<file path="src/rtl/vga_timing_pkg.sv">
// Shared VGA timing definitions: standard mode constants, the control
// bundle that travels through the pipeline delay, and a total-span helper.
package vga_timing_pkg;

  // Sum of the four segments of a line or a frame.
  function automatic int span_total(input int sync_w, input int back_w,
                                    input int active_w, input int front_w);
    return sync_w + back_w + active_w + front_w;
  endfunction

  // 640x480@60, 25.175 MHz pixel clock, negative syncs.
  localparam int VGA640_H_ACTIVE = 640;
  localparam int VGA640_H_FRONT  = 16;
  localparam int VGA640_H_SYNC   = 96;
  localparam int VGA640_H_BACK   = 48;
  localparam int VGA640_V_ACTIVE = 480;
  localparam int VGA640_V_FRONT  = 10;
  localparam int VGA640_V_SYNC   = 2;
  localparam int VGA640_V_BACK   = 33;
  localparam bit VGA640_HS_POL   = 1'b0;
  localparam bit VGA640_VS_POL   = 1'b0;
  localparam int VGA640_H_TOTAL  = span_total(VGA640_H_SYNC, VGA640_H_BACK,
                                              VGA640_H_ACTIVE, VGA640_H_FRONT);
  localparam int VGA640_V_TOTAL  = span_total(VGA640_V_SYNC, VGA640_V_BACK,
                                              VGA640_V_ACTIVE, VGA640_V_FRONT);
  localparam int VGA640_H_START  = VGA640_H_SYNC + VGA640_H_BACK;
  localparam int VGA640_V_START  = VGA640_V_SYNC + VGA640_V_BACK;

  // 800x600@60, 40 MHz pixel clock, positive syncs; needs an 11-bit counter.
  localparam int SVGA800_H_ACTIVE = 800;
  localparam int SVGA800_H_FRONT  = 40;
  localparam int SVGA800_H_SYNC   = 128;
  localparam int SVGA800_H_BACK   = 88;
  localparam int SVGA800_V_ACTIVE = 600;
  localparam int SVGA800_V_FRONT  = 1;
  localparam int SVGA800_V_SYNC   = 4;
  localparam int SVGA800_V_BACK   = 23;
  localparam bit SVGA800_HS_POL   = 1'b1;
  localparam bit SVGA800_VS_POL   = 1'b1;
  localparam int SVGA800_H_TOTAL  = span_total(SVGA800_H_SYNC, SVGA800_H_BACK,
                                               SVGA800_H_ACTIVE, SVGA800_H_FRONT);
  localparam int SVGA800_V_TOTAL  = span_total(SVGA800_V_SYNC, SVGA800_V_BACK,
                                               SVGA800_V_ACTIVE, SVGA800_V_FRONT);
  localparam int SVGA800_H_START  = SVGA800_H_SYNC + SVGA800_H_BACK;
  localparam int SVGA800_V_START  = SVGA800_V_SYNC + SVGA800_V_BACK;

  // Undelayed control bundle; hs/vs are logical "sync asserted" flags,
  // polarity is applied only at the output register.
  typedef struct packed {
    logic hs;
    logic vs;
    logic act;
  } ctrl_t;

  localparam ctrl_t CTRL_IDLE = '{hs: 1'b0, vs: 1'b0, act: 1'b0};

endpackage

</file>
<file path="src/rtl/vga_delay_line.sv">
// Enable-gated shift register used to match the renderer latency.
// DEPTH=0 degenerates to a plain wire.
module vga_delay_line #(
  parameter int               WIDTH   = 1,
  parameter int               DEPTH   = 0,
  parameter logic [WIDTH-1:0] RST_VAL = '0
) (
  input  logic             clk,
  input  logic             rst_n,
  input  logic             en,
  input  logic [WIDTH-1:0] din,
  output logic [WIDTH-1:0] dout
);

  generate
    if (DEPTH == 0) begin : g_wire
      // Clock, reset and enable have no role in a zero-length delay.
      logic unused_ctrl;
      assign unused_ctrl = &{1'b0, clk, rst_n, en};
      assign dout        = din;
    end else begin : g_pipe
      logic [WIDTH-1:0] stage [DEPTH];

      // Shift one stage per pixel tick; reset clears every stage.
      // NOTE: this array is a handful of flops carrying control, not a RAM, so
      // every entry is reset; leaving it unreset would emit garbage syncs for
      // the first DEPTH ticks after reset.
      always_ff @(posedge clk) begin
        if (!rst_n) begin
          for (int i = 0; i < DEPTH; i++) stage[i] <= RST_VAL;
        end else if (en) begin
          stage[0] <= din;
          for (int i = 1; i < DEPTH; i++) stage[i] <= stage[i-1];
        end
      end

      assign dout = stage[DEPTH-1];
    end
  endgenerate

endmodule

</file>
<file path="src/rtl/vga_timing_gen.sv">
// Parametrised VGA raster timing generator. Counters and undelayed decode
// feed the renderer; sync/blank are delayed by PIPE_DLY ticks so that they
// line up with the renderer's colour at the output register.
module vga_timing_gen
  import vga_timing_pkg::*;
#(
  parameter int   H_ACTIVE = VGA640_H_ACTIVE,
  parameter int   H_FRONT  = VGA640_H_FRONT,
  parameter int   H_SYNC   = VGA640_H_SYNC,
  parameter int   H_BACK   = VGA640_H_BACK,
  parameter int   V_ACTIVE = VGA640_V_ACTIVE,
  parameter int   V_FRONT  = VGA640_V_FRONT,
  parameter int   V_SYNC   = VGA640_V_SYNC,
  parameter int   V_BACK   = VGA640_V_BACK,
  parameter logic HS_POL   = VGA640_HS_POL,
  parameter logic VS_POL   = VGA640_VS_POL,
  parameter int   COLOR_W  = 10,
  parameter int   PIPE_DLY = 0,
  parameter int   CNT_W    = 10
) (
  input  logic               clk,
  input  logic               rst_n,
  input  logic               pix_en,
  input  logic [COLOR_W-1:0] r_in,
  input  logic [COLOR_W-1:0] g_in,
  input  logic [COLOR_W-1:0] b_in,
  output logic [CNT_W-1:0]   h_count,
  output logic [CNT_W-1:0]   v_count,
  output logic [CNT_W-1:0]   x,
  output logic [CNT_W-1:0]   y,
  output logic               in_active,
  output logic               line_start,
  output logic               frame_start,
  output logic               vga_hs,
  output logic               vga_vs,
  output logic               video_on,
  output logic [COLOR_W-1:0] r_out,
  output logic [COLOR_W-1:0] g_out,
  output logic [COLOR_W-1:0] b_out
);

  localparam int H_TOTAL = span_total(H_SYNC, H_BACK, H_ACTIVE, H_FRONT);
  localparam int V_TOTAL = span_total(V_SYNC, V_BACK, V_ACTIVE, V_FRONT);

  // Segment boundaries in counter width; order is sync, back, active, front.
  localparam logic [CNT_W-1:0] H_LAST      = CNT_W'(H_TOTAL - 1);
  localparam logic [CNT_W-1:0] V_LAST      = CNT_W'(V_TOTAL - 1);
  localparam logic [CNT_W-1:0] H_SYNC_END  = CNT_W'(H_SYNC);
  localparam logic [CNT_W-1:0] V_SYNC_END  = CNT_W'(V_SYNC);
  localparam logic [CNT_W-1:0] H_ACT_START = CNT_W'(H_SYNC + H_BACK);
  localparam logic [CNT_W-1:0] V_ACT_START = CNT_W'(V_SYNC + V_BACK);
  localparam logic [CNT_W-1:0] H_ACT_END   = CNT_W'(H_SYNC + H_BACK + H_ACTIVE);
  localparam logic [CNT_W-1:0] V_ACT_END   = CNT_W'(V_SYNC + V_BACK + V_ACTIVE);

  logic  h_act;
  logic  v_act;
  ctrl_t ctrl_raw;
  ctrl_t ctrl_d;

  // Raster counters: h wraps at end of line and carries into v.
  // NOTE: state registers use non-blocking assignment so every flop samples
  // the pre-edge value of its neighbours, independent of statement order.
  always_ff @(posedge clk) begin
    if (!rst_n) begin
      h_count <= '0;
      v_count <= '0;
    end else if (pix_en) begin
      if (h_count == H_LAST) begin
        h_count <= '0;
        v_count <= (v_count == V_LAST) ? '0 : v_count + 1'b1;
      end else begin
        h_count <= h_count + 1'b1;
      end
    end
  end

  // Undelayed decode of the current counter position.
  // NOTE: every output of this block is assigned on every path (defaults
  // first), so no latch can be inferred if a branch is added later.
  always_comb begin
    h_act       = 1'b0;
    v_act       = 1'b0;
    in_active   = 1'b0;
    x           = '0;
    y           = '0;
    ctrl_raw    = CTRL_IDLE;
    line_start  = 1'b0;
    frame_start = 1'b0;

    h_act     = (h_count >= H_ACT_START) && (h_count < H_ACT_END);
    v_act     = (v_count >= V_ACT_START) && (v_count < V_ACT_END);
    in_active = h_act && v_act;
    if (in_active) begin
      x = h_count - H_ACT_START;
      y = v_count - V_ACT_START;
    end

    ctrl_raw.hs  = (h_count < H_SYNC_END);
    ctrl_raw.vs  = (v_count < V_SYNC_END);
    ctrl_raw.act = in_active;

    // Gated by rst_n so no start pulse escapes while reset is held.
    line_start  = rst_n && pix_en && (h_count == '0);
    frame_start = line_start && (v_count == '0);
  end

  // Align sync and blank with the renderer's colour latency.
  vga_delay_line #(
    .WIDTH  ($bits(ctrl_t)),
    .DEPTH  (PIPE_DLY),
    .RST_VAL(CTRL_IDLE)
  ) u_ctrl_dly (
    .clk  (clk),
    .rst_n(rst_n),
    .en   (pix_en),
    .din  (ctrl_raw),
    .dout (ctrl_d)
  );

  // Output register: apply sync polarity and blank the colour outside active.
  always_ff @(posedge clk) begin
    if (!rst_n) begin
      vga_hs   <= ~HS_POL;
      vga_vs   <= ~VS_POL;
      video_on <= 1'b0;
      r_out    <= '0;
      g_out    <= '0;
      b_out    <= '0;
    end else if (pix_en) begin
      vga_hs   <= ctrl_d.hs ? HS_POL : ~HS_POL;
      vga_vs   <= ctrl_d.vs ? VS_POL : ~VS_POL;
      video_on <= ctrl_d.act;
      r_out    <= ctrl_d.act ? r_in : '0;
      g_out    <= ctrl_d.act ? g_in : '0;
      b_out    <= ctrl_d.act ? b_in : '0;
    end
  end

endmodule

</file>
<file path="config.mk">
export PLATFORM = asap7
export DESIGN_NAME = vga_timing_gen
export DESIGN_NICKNAME = d
export VERILOG_FILES = /design/src/rtl/vga_timing_pkg.sv /design/src/rtl/vga_delay_line.sv /design/src/rtl/vga_timing_gen.sv
export SDC_FILE = /design/constraint.sdc
export NUM_CORES = 1
export LEC_CHECK = 0
export ABC_AREA = 1
export ABC_CLOCK_PERIOD_IN_PS = 220
export BUFFER_PORTS_ARGS = -buffer_cell BUFx2_ASAP7_75t_R
export CAP_MARGIN = 30
export CORE_MARGIN = 0.75
export CORE_UTILIZATION = 40
export CORNER = BC
export DETAILED_ROUTE_END_ITERATION = 10
export HOLD_SLACK_MARGIN = 12.0
export MAX_ROUTING_LAYER = M5
export PLACE_DENSITY = 0.68
export SETUP_SLACK_MARGIN = 10.0
export SLEW_MARGIN = 10
export SYNTH_ARGS = -nofsm -noshare
export SYNTH_HDL_FRONTEND = slang
export SYNTH_SLANG_ARGS = --single-unit
</file>
<file path="constraint.sdc">
# times in ps, capacitances in fF
create_clock -name clk -period 220 [get_ports clk]
set_input_delay 33 -clock clk [delete_from_list [all_inputs] [get_ports clk]]
set_output_delay 33 -clock clk [all_outputs]
set_load 5 [all_outputs]
</file>
==> results of run 1 <==
==> path summary, 6_finish.rpt <==
path	cells past startpoint	slack, ps	to	start
max	8	-39	x[7]	v_count[3]$_SDFFE_PN0P_
min	4	17	b_out[5]$_SDFFE_PN0P_	b_in[5]
max reg2reg	10	6	b_out[7]$_SDFFE_PN0P_	v_count[3]$_SDFFE_PN0P_
min reg2reg	1	46	h_count[1]$_SDFFE_PN0P_	h_count[1]$_SDFFE_PN0P_
==> stage by stage <==
stage	util	area, um2	power, mW	setup TNS, ps
2_1_floorplan	-	46.77	0.4215	0
3_3_place_gp	0.5092	57.62	0.4454	-1.567
3_5_place_dp	0.5092	57.62	0.4452	-12.08
4_1_cts	0.5595	63.31	0.7017	-715.2
5_1_grt	0.5730	64.84	0.7139	-918.6
6_report	0.5730	64.84	0.6985	-771.0
==> kinds of logic (layout without fill, tap and decap cells) <==
| group | after synthesis | count (layout) | share of synthesized area |
|---|---|---|---|
| AO/OA/AOI/OAI | 73 | 73 | 0.1794 |
| AND/OR/NAND/NOR | 157 | 157 | 0.3600 |
| XOR/XNOR | 4 | 4 | 0.01382 |
| flip-flops | 53 | 53 | 0.3330 |
| buffers and inverters | 91 | 261 | 0.1128 |
| other | 1 | 1 | 0.0009425 |
==> sequential cells by signal, summed over array words and instances (netlist names) <==
name	flops
vga_vs	1
b_out	10
g_out	10
video_on	1
r_out	10
h_count	10
v_count	10
vga_hs	1
==> final cells by class <==
cell class | count | area, um2
Clock inverter | 1 | 0.07290
Inverter | 66 | 3.033
Clock buffer | 7 | 1.064
Fill cell | 602 | 48.32
Sequential cell | 53 | 15.54
Tap cell | 78 | 2.274
Tie cell | 1 | 0.04374
Timing Repair Buffer | 187 | 16.40
Multi-Input combinational cell | 234 | 26.40
==> Yosys cell counts, drive strengths merged, types with 3 or more instances <==
library cell	n	area [um2]
OA21	13	1.327
AOI21	38	4.432
NAND2	56	5.132
INV	66	2.974
AO21	10	0.8748
NOR2	24	2.158
OR4	6	0.6124
AND3	11	0.9623
DFFHQN	53	15.45
OAI21	6	0.6998
NOR3	3	0.4811
AND4	3	0.3062
NAND3	32	5.132
XOR2	4	0.6415
AOI211	3	0.5249
BUF	25	2.260
AND2	21	1.837
==> power by group through the flow <==
stage | Combinational (mW) | Sequential, mW | Clock (mW)
floorplan | 0.0422 | 0.379 | 0
global placement | 0.0659 | 0.379 | 0
detailed placement | 0.0657 | 0.380 | 0
CTS | 0.0790 | 0.365 | 0.258
global route | 0.0827 | 0.365 | 0.266
finish | 0.0793 | 0.365 | 0.255
==> metal layers <==
layer  up-vias  GRT usage
M4          54    0.02793
M3         195     0.1692
M5           0    0.02424
M1        1524          -
M7           -          -
M2        1967     0.1956
M6           0          -
==> worst max-delay path, cell delays in order (launching register included) <==
cell	delay, ps
DFFHQNx2_ASAP7_75t_R	50
NAND2x2_ASAP7_75t_R	15
NOR3x1_ASAP7_75t_R	19
OAI21x1_ASAP7_75t_R	13
NAND2x1_ASAP7_75t_R	11
NOR2x2_ASAP7_75t_R	17
BUFx6f_ASAP7_75t_R	18
AND3x2_ASAP7_75t_R	21
BUFx6f_ASAP7_75t_R	14
==> what timing repair did <==
| action | 4_1_cts | 5_1_grt |
|---|---|---|
| hold buffers | 30 | 0 |
| endpoints found under the hold margin | 30 | 0 |
| setup buffers | 8 | 5 |
| gates resized for setup | 63 | 22 |
| cloned | 0 | 2 |
| endpoints found under the setup margin | 53 | 50 |
| pin swaps | 11 | 2 |
==> flow_summary.html, run 1 <==
<table>
<tr><th>Metric</th><th>Value</th></tr>
<tr><th colspan="2">Run status</th></tr>
<tr><td>Run status</td><td>finished, violations left</td></tr>
<tr><td>Failing checks</td><td>negative setup slack</td></tr>
<tr><th colspan="2">Power and ir drop</th></tr>
<tr><td>Flop pwr share</td><td>0.522</td></tr>
<tr><td>Clock Power Share</td><td>0.365</td></tr>
<tr><td>Net switching share of the total power</td><td>0.2497</td></tr>
<tr><td>Max IR drop VDD</td><td>approximately 0.006 V</td></tr>
<tr><td>Internal power of the cells</td><td>0.5240 mW</td></tr>
<tr><td>Leakage power figure</td><td>47.66 nW</td></tr>
<tr><td>Net switching power figure</td><td>~0.17 mW</td></tr>
<tr><td>Total power per unit cell area</td><td>10,770 nW/um2</td></tr>
<tr><td>Part of the power in combinational logic</td><td>0.114</td></tr>
<tr><th colspan="2">Clocking</th></tr>
<tr><td>Maximum level of the CTS H-tree</td><td>2</td></tr>
<tr><td>Post-CTS clock slew at the launch and capture registers of the worst setup and hold paths</td><td>23 ps</td></tr>
<tr><td>Root Driver</td><td>BUFx4_ASAP7_75t_R</td></tr>
<tr><td>Clock insertion delay at the later pin of the skew report</td><td>about 45 ps</td></tr>
<tr><td>Buffer levels on the longest clock path</td><td>2</td></tr>
<tr><td>Cts bufs inserted</td><td>5</td></tr>
<tr><td>Clock Sinks</td><td>53</td></tr>
<tr><td>CTS tree</td><td>done</td></tr>
<tr><th colspan="2">Floorplanning</th></tr>
<tr><td>Top-level port count</td><td>roughly 110</td></tr>
<tr><td>DIE HEIGHT</td><td>12.27 um</td></tr>
<tr><td>Placeable core area</td><td>113.2 um2</td></tr>
<tr><td>Floorplan die width</td><td>around 12 um</td></tr>
<tr><td>Standard-cell row count</td><td>39</td></tr>
<tr><td>Floorplan die area</td><td>150.6 um2</td></tr>
<tr><td>Initial core utilization</td><td>0.4101</td></tr>
<tr><th colspan="2">Place</th></tr>
<tr><td>Worst slack, placed</td><td>-2.202 ps</td></tr>
<tr><td>Routability congestion estimate from global placement</td><td>0.5538</td></tr>
<tr><td>Post-detail-place hpwl</td><td>753.9 um</td></tr>
<tr><td>Number of I/O port buffers</td><td>107</td></tr>
<tr><td>Placed cell count</td><td>574</td></tr>
<tr><th colspan="2">Global route</th></tr>
<tr><td>Maximum number of pins on one net before global-route repair</td><td>40</td></tr>
<tr><td>Via count of the first global-routing pass</td><td>~3,700</td></tr>
<tr><td>Remaining global-route overflow</td><td>0</td></tr>
<tr><td>Wire length of the first global-routing pass</td><td>between 1500 and 2000 um</td></tr>
<tr><td>GRT Resource Usage Total</td><td>0.1113</td></tr>
<tr><th colspan="2">Detailed routing</th></tr>
<tr><td>1st-iter DRT viols</td><td>34</td></tr>
<tr><td>DRC Markers</td><td>0</td></tr>
<tr><td>Final routed wirelength across all metal layers</td><td>1044 um</td></tr>
<tr><td>WL M2</td><td>411 um</td></tr>
<tr><td>First-pass iteration count of the detailed router</td><td>2</td></tr>
<tr><td>Highest signal layer in the routed design</td><td>M5</td></tr>
<tr><td>Wire length on M3</td><td>502 um</td></tr>
<tr><td>M4 wirelength from detailed routing</td><td>91 um</td></tr>
<tr><td>Average wire length per cell after detail routing</td><td>1.665 um</td></tr>
<tr><td>Vias after detailed routing</td><td>about 3,700</td></tr>
<tr><td>Drt via density</td><td>5.965</td></tr>
<tr><td>ANT nets after route</td><td>0</td></tr>
<tr><th colspan="2">Setup path</th></tr>
<tr><td>Worst EP arrival</td><td>~230 ps</td></tr>
<tr><td>Kind of critical path</td><td>flip-flop to output pin</td></tr>
<tr><td>Highest fanout seen on the critical path</td><td>5</td></tr>
<tr><td>Setup crit end kind</td><td>output pin</td></tr>
<tr><td>Type of origin of the critical path</td><td>flip-flop</td></tr>
<tr><td>Required time reported for the critical path endpoint</td><td>187 ps</td></tr>
<tr><th colspan="2">Logic synthesis</th></tr>
<tr><td>Portion of the post-synthesis area used by sequential elements</td><td>0.3330</td></tr>
<tr><td>Synthesis-stage register bit count</td><td>53</td></tr>
<tr><td>Cell area after technology mapping</td><td>about 46 um2</td></tr>
<tr><td>Mean area per synthesized cell</td><td>0.1224 um2</td></tr>
<tr><td>Most used flip-flop cell after synthesis</td><td>DFFHQNx1_ASAP7_75t_R</td></tr>
<tr><td>Total number of yosys warnings</td><td>1</td></tr>
<tr><td>Post-Synthesis Net Count</td><td>412</td></tr>
<tr><td>Async set-or-reset flop fraction in the synthesized netlist</td><td>0</td></tr>
<tr><td>Mapped Cells</td><td>379</td></tr>
<tr><td>Synth unique cells</td><td>30</td></tr>
<tr><th colspan="2">Final layout</th></tr>
<tr><td>Antenna Cells</td><td>0</td></tr>
<tr><td>Fraction of layout cells with a size suffix above 1</td><td>0.4736</td></tr>
<tr><td>Most common cell after layout, fill and taps aside</td><td>BUFx2_ASAP7_75t_R</td></tr>
<tr><td>Post-layout net count</td><td>581</td></tr>
<tr><td>Syn-to-layout area delta</td><td>39.71%</td></tr>
<tr><td>Commonest cells after routing, fill and taps aside</td><td>BUFx2_ASAP7_75t_R (115), INVx1_ASAP7_75t_R (58), NAND2x1_ASAP7_75t_R (51), DFFHQNx1_ASAP7_75t_R (47), BUFx3_ASAP7_75t_R (46)</td></tr>
<tr><td>Number of standard cells in the layout, taps in and fillers out</td><td>627</td></tr>
<tr><th colspan="2">STA</th></tr>
<tr><td>Worst clock skew on the final layout</td><td>3.778 ps</td></tr>
<tr><td>Least-Margin Pin Slew</td><td>80.43 ps</td></tr>
<tr><td>Final min period</td><td>259.4 ps</td></tr>
<tr><td>Worst hold slack</td><td>~17 ps</td></tr>
<tr><td>Final count of negative-setup-slack endpoints</td><td>22</td></tr>
<tr><td>Slack of the critical path</td><td>-39.39 ps</td></tr>
<tr><td>Unrepaired setup endpoints after global routing</td><td>true</td></tr>
<tr><td>Maximum clock frequency</td><td>3.855 GHz</td></tr>
<tr><td>Number of pins exceeding their max-slew limit in the final report</td><td>0</td></tr>
<tr><td>Share of the clock period used by the worst path after layout</td><td>1.179</td></tr>
<tr><td>Final hold violation count</td><td>0</td></tr>
<tr><td>Worst relative slew slack</td><td>0.7486</td></tr>
<tr><th colspan="2">Job</th></tr>
<tr><td>Number of max-cap violations</td><td>0</td></tr>
<tr><th colspan="2">Min path</th></tr>
<tr><td>Min-delay worst type</td><td>primary input to flip-flop</td></tr>
</table>
Power figures use the tool's default switching activity.
==> inputs of run 2 (changes only) <==
SETUP_SLACK_MARGIN = default   (was 10.0)
==> run 2 against run 1 <==
Effect of this change: the flow still finishes with violations (negative setup slack); sequential share of layout area increased by 0.39 points; worst setup slack better by 2.2 ps; register-to-register slack gained 3 ps; final cell count rose by 0.64%; global-route usage decreased by 0.26 points; core utilization decreased by 0.75 points; power shrank 8.2%; clock skew shrank 0.75 ps; non-clock buffer count grew 4; maximum frequency is 0.87% higher; routed wire length shrank 1.6%; cell area fell by 1.3%.
==> flow_summary.html, run 2 (same netlist as run 1, synthesis figures left out) <==
<table>
<tr><th>Metric</th><th>Value</th></tr>
<tr><th colspan="2">STA</th></tr>
<tr><td>Least-Margin Pin Slew</td><td>113.7 ps (+33.27 ps)</td></tr>
<tr><td>Share of the clock period used by the worst path after layout</td><td>1.169 (-0.01018)</td></tr>
<tr><td>Worst clock skew on the final layout</td><td>3.031 ps (-0.7464 ps)</td></tr>
<tr><td>Maximum clock frequency</td><td>3.889 GHz (+0.87%)</td></tr>
<tr><td>Unrepaired setup endpoints after global routing</td><td>true</td></tr>
<tr><td>Final min period</td><td>257.2 ps (-2.239 ps)</td></tr>
<tr><td>Worst relative slew slack</td><td>0.6447 (-0.1040)</td></tr>
<tr><td>Final hold violation count</td><td>0 (unchanged)</td></tr>
<tr><td>Number of pins exceeding their max-slew limit in the final report</td><td>0 (unchanged)</td></tr>
<tr><td>Slack of the critical path</td><td>-37.15 ps (+2.239 ps)</td></tr>
<tr><td>Worst hold slack</td><td>18.19 ps (+0.8278 ps)</td></tr>
<tr><td>Final count of negative-setup-slack endpoints</td><td>22 (unchanged)</td></tr>
<tr><th colspan="2">Final layout</th></tr>
<tr><td>Antenna Cells</td><td>0 (unchanged)</td></tr>
<tr><td>FF+latch area</td><td>15.59 um2 (+0.28%)</td></tr>
<tr><td>Commonest cells after routing, fill and taps aside</td><td>BUFx2_ASAP7_75t_R (118), INVx1_ASAP7_75t_R (58), BUFx3_ASAP7_75t_R (53), NAND2x1_ASAP7_75t_R (51), DFFHQNx1_ASAP7_75t_R (44)</td></tr>
<tr><td>Core occupancy in the finished layout</td><td>0.5655 (-0.007473)</td></tr>
<tr><td>Footprint of the multi-input gates</td><td>26.14 um2 (-0.99%)</td></tr>
<tr><td>Number of standard cells in the layout, taps in and fillers out</td><td>631 (+0.64%)</td></tr>
<tr><td>Fillers</td><td>576 (-4.3%)</td></tr>
<tr><td>Final design instance area without fill</td><td>63.99 um2 (-1.3%)</td></tr>
<tr><td>Post-layout net count</td><td>585 (+0.69%)</td></tr>
<tr><td>Syn-to-layout area delta</td><td>37.89%</td></tr>
<tr><td>Most common cell after layout, fill and taps aside</td><td>BUFx2_ASAP7_75t_R</td></tr>
<tr><td>Fraction of layout cells with a size suffix above 1</td><td>0.4810 (+0.007424)</td></tr>
<tr><th colspan="2">Setup path</th></tr>
<tr><td>Origin of the critical flop-to-flop path</td><td>v_count[7]$_SDFFE_PN0P_</td></tr>
<tr><td>Type of origin of the critical path</td><td>flip-flop</td></tr>
<tr><td>Highest fanout seen on the critical path</td><td>9 (+4)</td></tr>
<tr><td>Largest incremental delay on the critical path</td><td>48 ps (-2 ps)</td></tr>
<tr><td>Setup slack of the worst register-to-register path</td><td>9 ps (+3 ps)</td></tr>
<tr><td>Capture instance of the worst register-to-register path</td><td>g_out[5]$_SDFFE_PN0P_</td></tr>
<tr><td>Setup crit end kind</td><td>output pin</td></tr>
<tr><td>Crit-path leading delay family</td><td>simple AND/OR/NAND/NOR gates</td></tr>
<tr><td>Kind of critical path</td><td>flip-flop to output pin</td></tr>
<tr><td>Required time reported for the critical path endpoint</td><td>187 ps (about the same)</td></tr>
<tr><td>Path depth of the worst reg2reg path</td><td>9 (-1)</td></tr>
<tr><td>Critical Path, Cell by Cell</td><td>NAND2x1 -&gt; OAI21x1 -&gt; NAND2x1 -&gt; NOR2x1 -&gt; NAND2x1 -&gt; NOR2x2 -&gt; BUFx6f -&gt; AND2x2 -&gt; BUFx4f</td></tr>
<tr><td>Worst EP arrival</td><td>224 ps (-2 ps)</td></tr>
<tr><td>Buffers and inverters on the worst path</td><td>2 (unchanged)</td></tr>
<tr><td>Cell mode on critical path</td><td>NAND2x1_ASAP7_75t_R</td></tr>
<tr><td>Slowest cell on crit path</td><td>DFFHQNx1_ASAP7_75t_R</td></tr>
<tr><th colspan="2">Clocking</th></tr>
<tr><td>Clock insertion delay at the later pin of the skew report</td><td>45 ps (about the same)</td></tr>
<tr><td>CTS tree</td><td>done</td></tr>
<tr><td>Clock Sinks</td><td>53 (unchanged)</td></tr>
<tr><td>Maximum level of the CTS H-tree</td><td>2 (unchanged)</td></tr>
<tr><td>Root Driver</td><td>BUFx4_ASAP7_75t_R</td></tr>
<tr><td>Post-CTS clock slew at the launch and capture registers of the worst setup and hold paths</td><td>22 ps (-2 ps)</td></tr>
<tr><td>Buffer levels on the longest clock path</td><td>2 (unchanged)</td></tr>
<tr><td>Cts bufs inserted</td><td>5 (unchanged)</td></tr>
<tr><th colspan="2">Detailed routing</th></tr>
<tr><td>M4 wirelength from detailed routing</td><td>99 um (+8.8%)</td></tr>
<tr><td>1st-iter DRT viols</td><td>64 (+88%)</td></tr>
<tr><td>First-pass iteration count of the detailed router</td><td>3 (+1)</td></tr>
<tr><td>Average wire length per cell after detail routing</td><td>1.628 um (-2.3%)</td></tr>
<tr><td>WL M2</td><td>384 um (-6.6%)</td></tr>
<tr><td>ANT nets after route</td><td>0 (unchanged)</td></tr>
<tr><td>DRC Markers</td><td>0 (unchanged)</td></tr>
<tr><td>Highest signal layer in the routed design</td><td>M5</td></tr>
<tr><td>Drt via density</td><td>5.956 (-0.16%)</td></tr>
<tr><td>Final routed wirelength across all metal layers</td><td>1027 um (-1.6%)</td></tr>
<tr><td>Wire length on M3</td><td>498 um (-0.80%)</td></tr>
<tr><td>Vias after detailed routing</td><td>3,758 (+0.48%)</td></tr>
<tr><th colspan="2">Floorplanning</th></tr>
<tr><td>Standard-cell row count</td><td>39 (unchanged)</td></tr>
<tr><td>DIE HEIGHT</td><td>12.27 um (unchanged)</td></tr>
<tr><td>Placeable core area</td><td>113.2 um2 (unchanged)</td></tr>
<tr><td>Floorplan die area</td><td>150.6 um2 (unchanged)</td></tr>
<tr><td>Initial core utilization</td><td>0.4101 (unchanged)</td></tr>
<tr><td>Floorplan die width</td><td>12.27 um (unchanged)</td></tr>
<tr><td>Top-level port count</td><td>109 (unchanged)</td></tr>
<tr><th colspan="2">Global route</th></tr>
<tr><td>Maximum number of pins on one net before global-route repair</td><td>40 (unchanged)</td></tr>
<tr><td>Remaining global-route overflow</td><td>0 (unchanged)</td></tr>
<tr><td>GRT Resource Usage Total</td><td>0.1087 (-0.002629)</td></tr>
<tr><td>Wire length of the first global-routing pass</td><td>1648 um (-2.5%)</td></tr>
<tr><td>Via count of the first global-routing pass</td><td>3,636 (-1.8%)</td></tr>
<tr><th colspan="2">Min path</th></tr>
<tr><td>Worst-case hold path end point</td><td>r_out[3]$_SDFFE_PN0P_</td></tr>
<tr><td>HP Start</td><td>r_in[3]</td></tr>
<tr><td>Number of instances on the worst hold path</td><td>4 (unchanged)</td></tr>
<tr><td>Min-delay worst type</td><td>primary input to flip-flop</td></tr>
<tr><th colspan="2">Power and ir drop</th></tr>
<tr><td>Leakage power figure</td><td>46.48 nW (-2.5%)</td></tr>
<tr><td>Max IR drop VDD</td><td>0.004791 V (-20%)</td></tr>
<tr><td>Total power per unit cell area</td><td>10,030 nW/um2 (-6.9%)</td></tr>
<tr><th colspan="2">Place</th></tr>
<tr><td>Number of I/O port buffers</td><td>107 (unchanged)</td></tr>
<tr><td>Placed cell count</td><td>564 (-1.7%)</td></tr>
<tr><td>Area after DPL</td><td>56.77 um2 (-1.5%)</td></tr>
<tr><td>Post-detail-place hpwl</td><td>733.4 um (-2.7%)</td></tr>
<tr><td>Routability congestion estimate from global placement</td><td>0.5661 (+2.2%)</td></tr>
<tr><th colspan="2">Run status</th></tr>
<tr><td>Failing checks</td><td>negative setup slack</td></tr>
<tr><td>Run status</td><td>finished, violations left</td></tr>
<tr><th colspan="2">Job</th></tr>
<tr><td>Number of max-cap violations</td><td>0 (unchanged)</td></tr>
</table>
run 2: final cells by class:
class / instances / area share
tie cells: 1 / 0.0006835
clock inverters: 1 / 0.001139
repair buffers: 191 / 0.2524
well taps: 78 / 0.03554
multi-input cells: 234 / 0.4085
clock buffers: 7 / 0.01094
inverters: 66 / 0.04716
flip-flops and latches: 53 / 0.2436
run 2: power by group:
group | switching, mW | total [mW] | internal (mW)
Combinational | 0.0477 | 0.0839 | 0.0362
Clock | 0.119 | 0.193 | 0.0743
Sequential | 0.00153 | 0.364 | 0.363
Total | 0.168 | 0.642 | 0.473
run 2: per-layer routing:
metal	up-vias	global-route usage
M7	-	-
M6	0	-
M5	0	0.02672
M4	58	0.02873
M3	216	0.1660
M2	1951	0.1860
M1	1533	-
run 2: tightest hold or removal path: stages:
cell and delay [ps]:
BUFx2_ASAP7_75t_R 10, BUFx2_ASAP7_75t_R 13, NAND3x1_ASAP7_75t_R 12, AOI21x1_ASAP7_75t_R 7
run 2: how the worst max path moves through the flow:
stage	startpoint	endpoint	slack [ps]	cells past startpoint
after floorplan	h_count[4]$_SDFFE_PN0P_	x[2]	1	9
after detailed placement	v_count[8]$_SDFFE_PN0P_	b_out[7]$_SDFFE_PN0P_	3	9
after global placement	v_count[8]$_SDFFE_PN0P_	y[1]	7	9
final	v_count[7]$_SDFFE_PN0P_	x[4]	-37	9
after global routing	v_count[7]$_SDFFE_PN0P_	x[4]	-44	9
after CTS	h_count[5]$_SDFFE_PN0P_	x[7]	-36	8
run 2: timing repair:
action / in CTS / in global routing
setup endpoints to repair: 22 / 47
gates resized for setup: 54 / 15
endpoints found under the hold margin: 31 / 0
hold buffers: 31 / 0
setup buffers: 17 / 12
pin swaps: 7 / 10
run 2: through the flow:
stage	TNS [ps]	power, mW	setup WS, ps
finish	-708.2	0.6415	-37.15
floorplan	0	0.4214	1.289
global route	-864.3	0.6593	-44.44
CTS	-685.7	0.6404	-35.94
global placement	0	0.4447	6.930
detailed placement	0	0.4445	2.746
==> inputs of run 3 (changes only) <==
ABC_CLOCK_PERIOD_IN_PS = 270   (was 220)
PLACE_DENSITY = 0.65   (was 0.68)
clock period = 270 ps   (was 220 ps; I/O delays follow)
==> run 3 against run 2 <==
Effect of this change: the flow now finishes without violations; clock skew is 0.61 ps higher; flip-flop and latch count stayed put; worst hold slack worse by 4.8 ps; register-to-register slack better by 35 ps; cell area is 5.2% lower; first-iteration DRC count is 30% lower; die area stayed put; largest cell class unchanged.
==> flow_summary.html, run 3 (same netlist as run 1, synthesis figures left out) <==
<table>
<tr><th>Metric</th><th>Value</th></tr>
<tr><th colspan="2">Run status</th></tr>
<tr><td>Run status</td><td>complete, no violations</td></tr>
<tr><th colspan="2">Power and ir drop</th></tr>
<tr><td>Clock Power Share</td><td>0.413 (+0.112)</td></tr>
<tr><td>Max IR drop VDD</td><td>0.004477 V (-6.6%)</td></tr>
<tr><td>Net switching power figure</td><td>0.1379 mW (-18%)</td></tr>
<tr><td>Net switching share of the total power</td><td>0.2295 (-0.03285)</td></tr>
<tr><td>Total power per unit cell area</td><td>9905 nW/um2 (-1.2%)</td></tr>
<tr><td>Leakage power figure</td><td>42.69 nW (-8.2%)</td></tr>
<tr><td>Flop pwr share</td><td>0.494 (-0.074)</td></tr>
<tr><td>Part of the power in combinational logic</td><td>0.092 (-0.039)</td></tr>
<tr><td>Internal power of the cells</td><td>0.4629 mW (-2.2%)</td></tr>
<tr><th colspan="2">STA</th></tr>
<tr><td>Worst hold slack</td><td>13.37 ps (-4.821 ps)</td></tr>
<tr><td>Unrepaired setup endpoints after global routing</td><td>true</td></tr>
<tr><td>Final hold violation count</td><td>0 (unchanged)</td></tr>
<tr><td>Final min period</td><td>263.6 ps</td></tr>
<tr><td>Least-Margin Pin Slew</td><td>116.8 ps (+3.139 ps)</td></tr>
<tr><td>Final count of negative-setup-slack endpoints</td><td>0 (-100%)</td></tr>
<tr><td>Maximum clock frequency</td><td>3.793 GHz</td></tr>
<tr><td>Worst clock skew on the final layout</td><td>3.640 ps (+0.6087 ps)</td></tr>
<tr><td>Total negative slack for setup checks</td><td>0 ps (+708.2 ps)</td></tr>
<tr><td>Number of pins exceeding their max-slew limit in the final report</td><td>0 (unchanged)</td></tr>
<tr><td>Worst relative slew slack</td><td>0.6349 (-0.009808)</td></tr>
<tr><td>Share of the clock period used by the worst path after layout</td><td>0.9763</td></tr>
<tr><th colspan="2">Place</th></tr>
<tr><td>Post-detail-place hpwl</td><td>723.3 um (-1.4%)</td></tr>
<tr><td>Routability congestion estimate from global placement</td><td>0.5541 (-2.1%)</td></tr>
<tr><td>Number of I/O port buffers</td><td>107 (unchanged)</td></tr>
<tr><td>Area after DPL</td><td>55.27 um2 (-2.6%)</td></tr>
<tr><th colspan="2">Detailed routing</th></tr>
<tr><td>Vias after detailed routing</td><td>3,650 (-2.9%)</td></tr>
<tr><td>WL M2</td><td>402 um (+4.7%)</td></tr>
<tr><td>M4 wirelength from detailed routing</td><td>92 um (-7.1%)</td></tr>
<tr><td>Average wire length per cell after detail routing</td><td>1.684 um (+3.4%)</td></tr>
<tr><td>ANT nets after route</td><td>0 (unchanged)</td></tr>
<tr><td>First-pass iteration count of the detailed router</td><td>2 (-1)</td></tr>
<tr><td>Drt via density</td><td>6.176 (+3.7%)</td></tr>
<tr><td>Wire length on M3</td><td>463 um (-7.0%)</td></tr>
<tr><td>DRC Markers</td><td>0 (unchanged)</td></tr>
<tr><td>1st-iter DRT viols</td><td>45 (-30%)</td></tr>
<tr><td>Final routed wirelength across all metal layers</td><td>995 um (-3.1%)</td></tr>
<tr><th colspan="2">Setup path</th></tr>
<tr><td>Highest fanout seen on the critical path</td><td>5 (-4)</td></tr>
<tr><td>Origin of the critical flop-to-flop path</td><td>h_count[5]$_SDFFE_PN0P_</td></tr>
<tr><td>Type of origin of the critical path</td><td>flip-flop</td></tr>
<tr><td>Setup crit end kind</td><td>output pin</td></tr>
<tr><td>Required time reported for the critical path endpoint</td><td>230 ps (+43 ps)</td></tr>
<tr><td>Kind of critical path</td><td>flip-flop to output pin</td></tr>
<tr><td>Start point of the critical path</td><td>v_count[0]$_SDFFE_PN0P_</td></tr>
<tr><td>Cell mode on critical path</td><td>NOR2x2_ASAP7_75t_R</td></tr>
<tr><td>Crit-path leading delay family</td><td>simple AND/OR/NAND/NOR gates</td></tr>
<tr><td>Largest incremental delay on the critical path</td><td>49 ps (about the same)</td></tr>
<tr><td>Worst EP arrival</td><td>223 ps (about the same)</td></tr>
<tr><td>Critical Path, Cell by Cell</td><td>NOR2x2 -&gt; NOR2x2 -&gt; NAND2x1 -&gt; AND2x2 -&gt; NOR2x2 -&gt; BUFx6f -&gt; AND2x2 -&gt; BUFx6f</td></tr>
<tr><td>Buffers and inverters on the worst path</td><td>2 (unchanged)</td></tr>
<tr><td>Slowest cell on crit path</td><td>DFFHQNx2_ASAP7_75t_R</td></tr>
<tr><th colspan="2">Global route</th></tr>
<tr><td>Remaining global-route overflow</td><td>0 (unchanged)</td></tr>
<tr><td>Via count of the first global-routing pass</td><td>3,390 (-6.8%)</td></tr>
<tr><td>Wire length of the first global-routing pass</td><td>1570 um (-4.7%)</td></tr>
<tr><td>Maximum number of pins on one net before global-route repair</td><td>40 (unchanged)</td></tr>
<tr><td>GRT Resource Usage Total</td><td>0.1035 (-0.005188)</td></tr>
<tr><th colspan="2">Min path</th></tr>
<tr><td>Min-delay worst type</td><td>primary input to flip-flop</td></tr>
<tr><td>HP Start</td><td>r_in[6]</td></tr>
<tr><th colspan="2">Final layout</th></tr>
<tr><td>Commonest cells after routing, fill and taps aside</td><td>BUFx2_ASAP7_75t_R (109), INVx1_ASAP7_75t_R (60), NAND2x1_ASAP7_75t_R (50), DFFHQNx1_ASAP7_75t_R (42), AOI21x1_ASAP7_75t_R (38)</td></tr>
<tr><td>Final design instance area without fill</td><td>60.67 um2 (-5.2%)</td></tr>
<tr><td>Antenna Cells</td><td>0 (unchanged)</td></tr>
<tr><td>Most common cell after layout, fill and taps aside</td><td>BUFx2_ASAP7_75t_R</td></tr>
<tr><td>Fraction of layout cells with a size suffix above 1</td><td>0.4405 (-0.04047)</td></tr>
<tr><td>Syn-to-layout area delta</td><td>30.73%</td></tr>
<tr><td>Post-layout net count</td><td>545 (-6.8%)</td></tr>
<tr><th colspan="2">Clocking</th></tr>
<tr><td>Buffer levels on the longest clock path</td><td>2 (unchanged)</td></tr>
<tr><td>Cts bufs inserted</td><td>5 (unchanged)</td></tr>
<tr><td>Root Driver</td><td>BUFx4_ASAP7_75t_R</td></tr>
<tr><td>CTS tree</td><td>done</td></tr>
<tr><td>Clock insertion delay at the later pin of the skew report</td><td>45 ps (about the same)</td></tr>
<tr><td>Post-CTS clock slew at the launch and capture registers of the worst setup and hold paths</td><td>23 ps (about the same)</td></tr>
<tr><td>Clock Sinks</td><td>53 (unchanged)</td></tr>
<tr><td>Maximum level of the CTS H-tree</td><td>2 (unchanged)</td></tr>
<tr><th colspan="2">Floorplanning</th></tr>
<tr><td>Floorplan die area</td><td>150.6 um2 (unchanged)</td></tr>
<tr><td>Placeable core area</td><td>113.2 um2 (unchanged)</td></tr>
<tr><td>DIE HEIGHT</td><td>12.27 um (unchanged)</td></tr>
<tr><td>Floorplan die width</td><td>12.27 um (unchanged)</td></tr>
<tr><td>Top-level port count</td><td>109 (unchanged)</td></tr>
<tr><td>Initial core utilization</td><td>0.4101 (unchanged)</td></tr>
<tr><td>Standard-cell row count</td><td>39 (unchanged)</td></tr>
<tr><th colspan="2">Job</th></tr>
<tr><td>Number of max-cap violations</td><td>0 (unchanged)</td></tr>
</table>
-- run 3: changes by cell type in the layout (fill, tap and decap cells not counted), moves of 2 or more --
cell / delta
BUFx6f_ASAP7_75t_R: -8
AND2x4_ASAP7_75t_R: -3
INVx3_ASAP7_75t_R: -2
DFFHQNx2_ASAP7_75t_R: +2
INVx1_ASAP7_75t_R: +2
BUFx3_ASAP7_75t_R: -22
BUFx4f_ASAP7_75t_R: -2
AND2x2_ASAP7_75t_R: +3
BUFx24_ASAP7_75t_R: +2
DFFHQNx1_ASAP7_75t_R: -2
BUFx2_ASAP7_75t_R: -9
-- run 3: final cells by class --
type	instances	area, um2
Timing Repair Buffer	150	12.19
Sequential cell	53	15.62
Multi-Input combinational cell	235	26.11
Inverter	66	2.974
Tap cell	78	2.274
Fill cell	609	52.49
Clock buffer	8	1.458
Tie cell	1	0.04374
-- run 3: per-stage QoR --
| step | utilization | cells | total power, mW | setup WS (ps) |
|---|---|---|---|---|
| detailed placement | 0.4885 | 549 | 0.3617 | 23.14 |
| global placement | 0.4885 | 549 | 0.3617 | 26.50 |
| global route | 0.5361 | 591 | 0.6152 | -0.4633 |
| CTS | 0.5163 | 572 | 0.6003 | 0.6628 |
| finish | 0.5361 | 591 | 0.6009 | 6.389 |
| floorplan | - | 379 | 0.3433 | 37.80 |
-- run 3: path summary, 6_finish.rpt --
kind,to,slack [ps],depth (start not counted)
min,r_out[6]$_SDFFE_PN0P_,13,3
min reg2reg,h_count[1]$_SDFFE_PN0P_,44,1
max,x[2],6,8
max reg2reg,b_out[9]$_SDFFE_PN0P_,44,9
-- run 3: metal layers --
metal	share of wire	vias up	track usage
M1	-	1454	-
M2	0.40	1927	0.1898
M3	0.47	212	0.1519
M4	0.092	57	0.02447
M5	0.038	0	0.02259
M6	0	0	-
M7	0	-	-
-- run 3: worst reg2reg max path, stage delays in order (launching register included) --
cell and delay (ps):
DFFHQNx2_ASAP7_75t_R 54, NAND3x1_ASAP7_75t_R 24, AOI21x1_ASAP7_75t_R 13, NOR2x1_ASAP7_75t_R 14, NAND2x2_ASAP7_75t_R 12, NOR2x2_ASAP7_75t_R 18
BUFx3_ASAP7_75t_R 18, BUFx3_ASAP7_75t_R 32, NAND3x1_ASAP7_75t_R 18, AOI21x1_ASAP7_75t_R 11
-- run 3: power groups by stage --
stage	combinational, mW	clock (mW)	sequential (mW)
final	0.0555	0.248	0.297
after global routing	0.0580	0.260	0.297
after CTS	0.0528	0.250	0.297
after detailed placement	0.0525	0	0.309
after global placement	0.0526	0	0.309
after floorplan	0.0343	0	0.309
-- run 3: what timing repair did --
item | 4_1_cts | 5_1_grt
setup buffers | 14 | 9
hold endpoints to repair | 0 | 10
hold buffers | 0 | 10
endpoints found under the setup margin | 20 | 16
gates resized for setup | 13 | 28
cloned | 1 | 0
pin swaps | 4 | 5
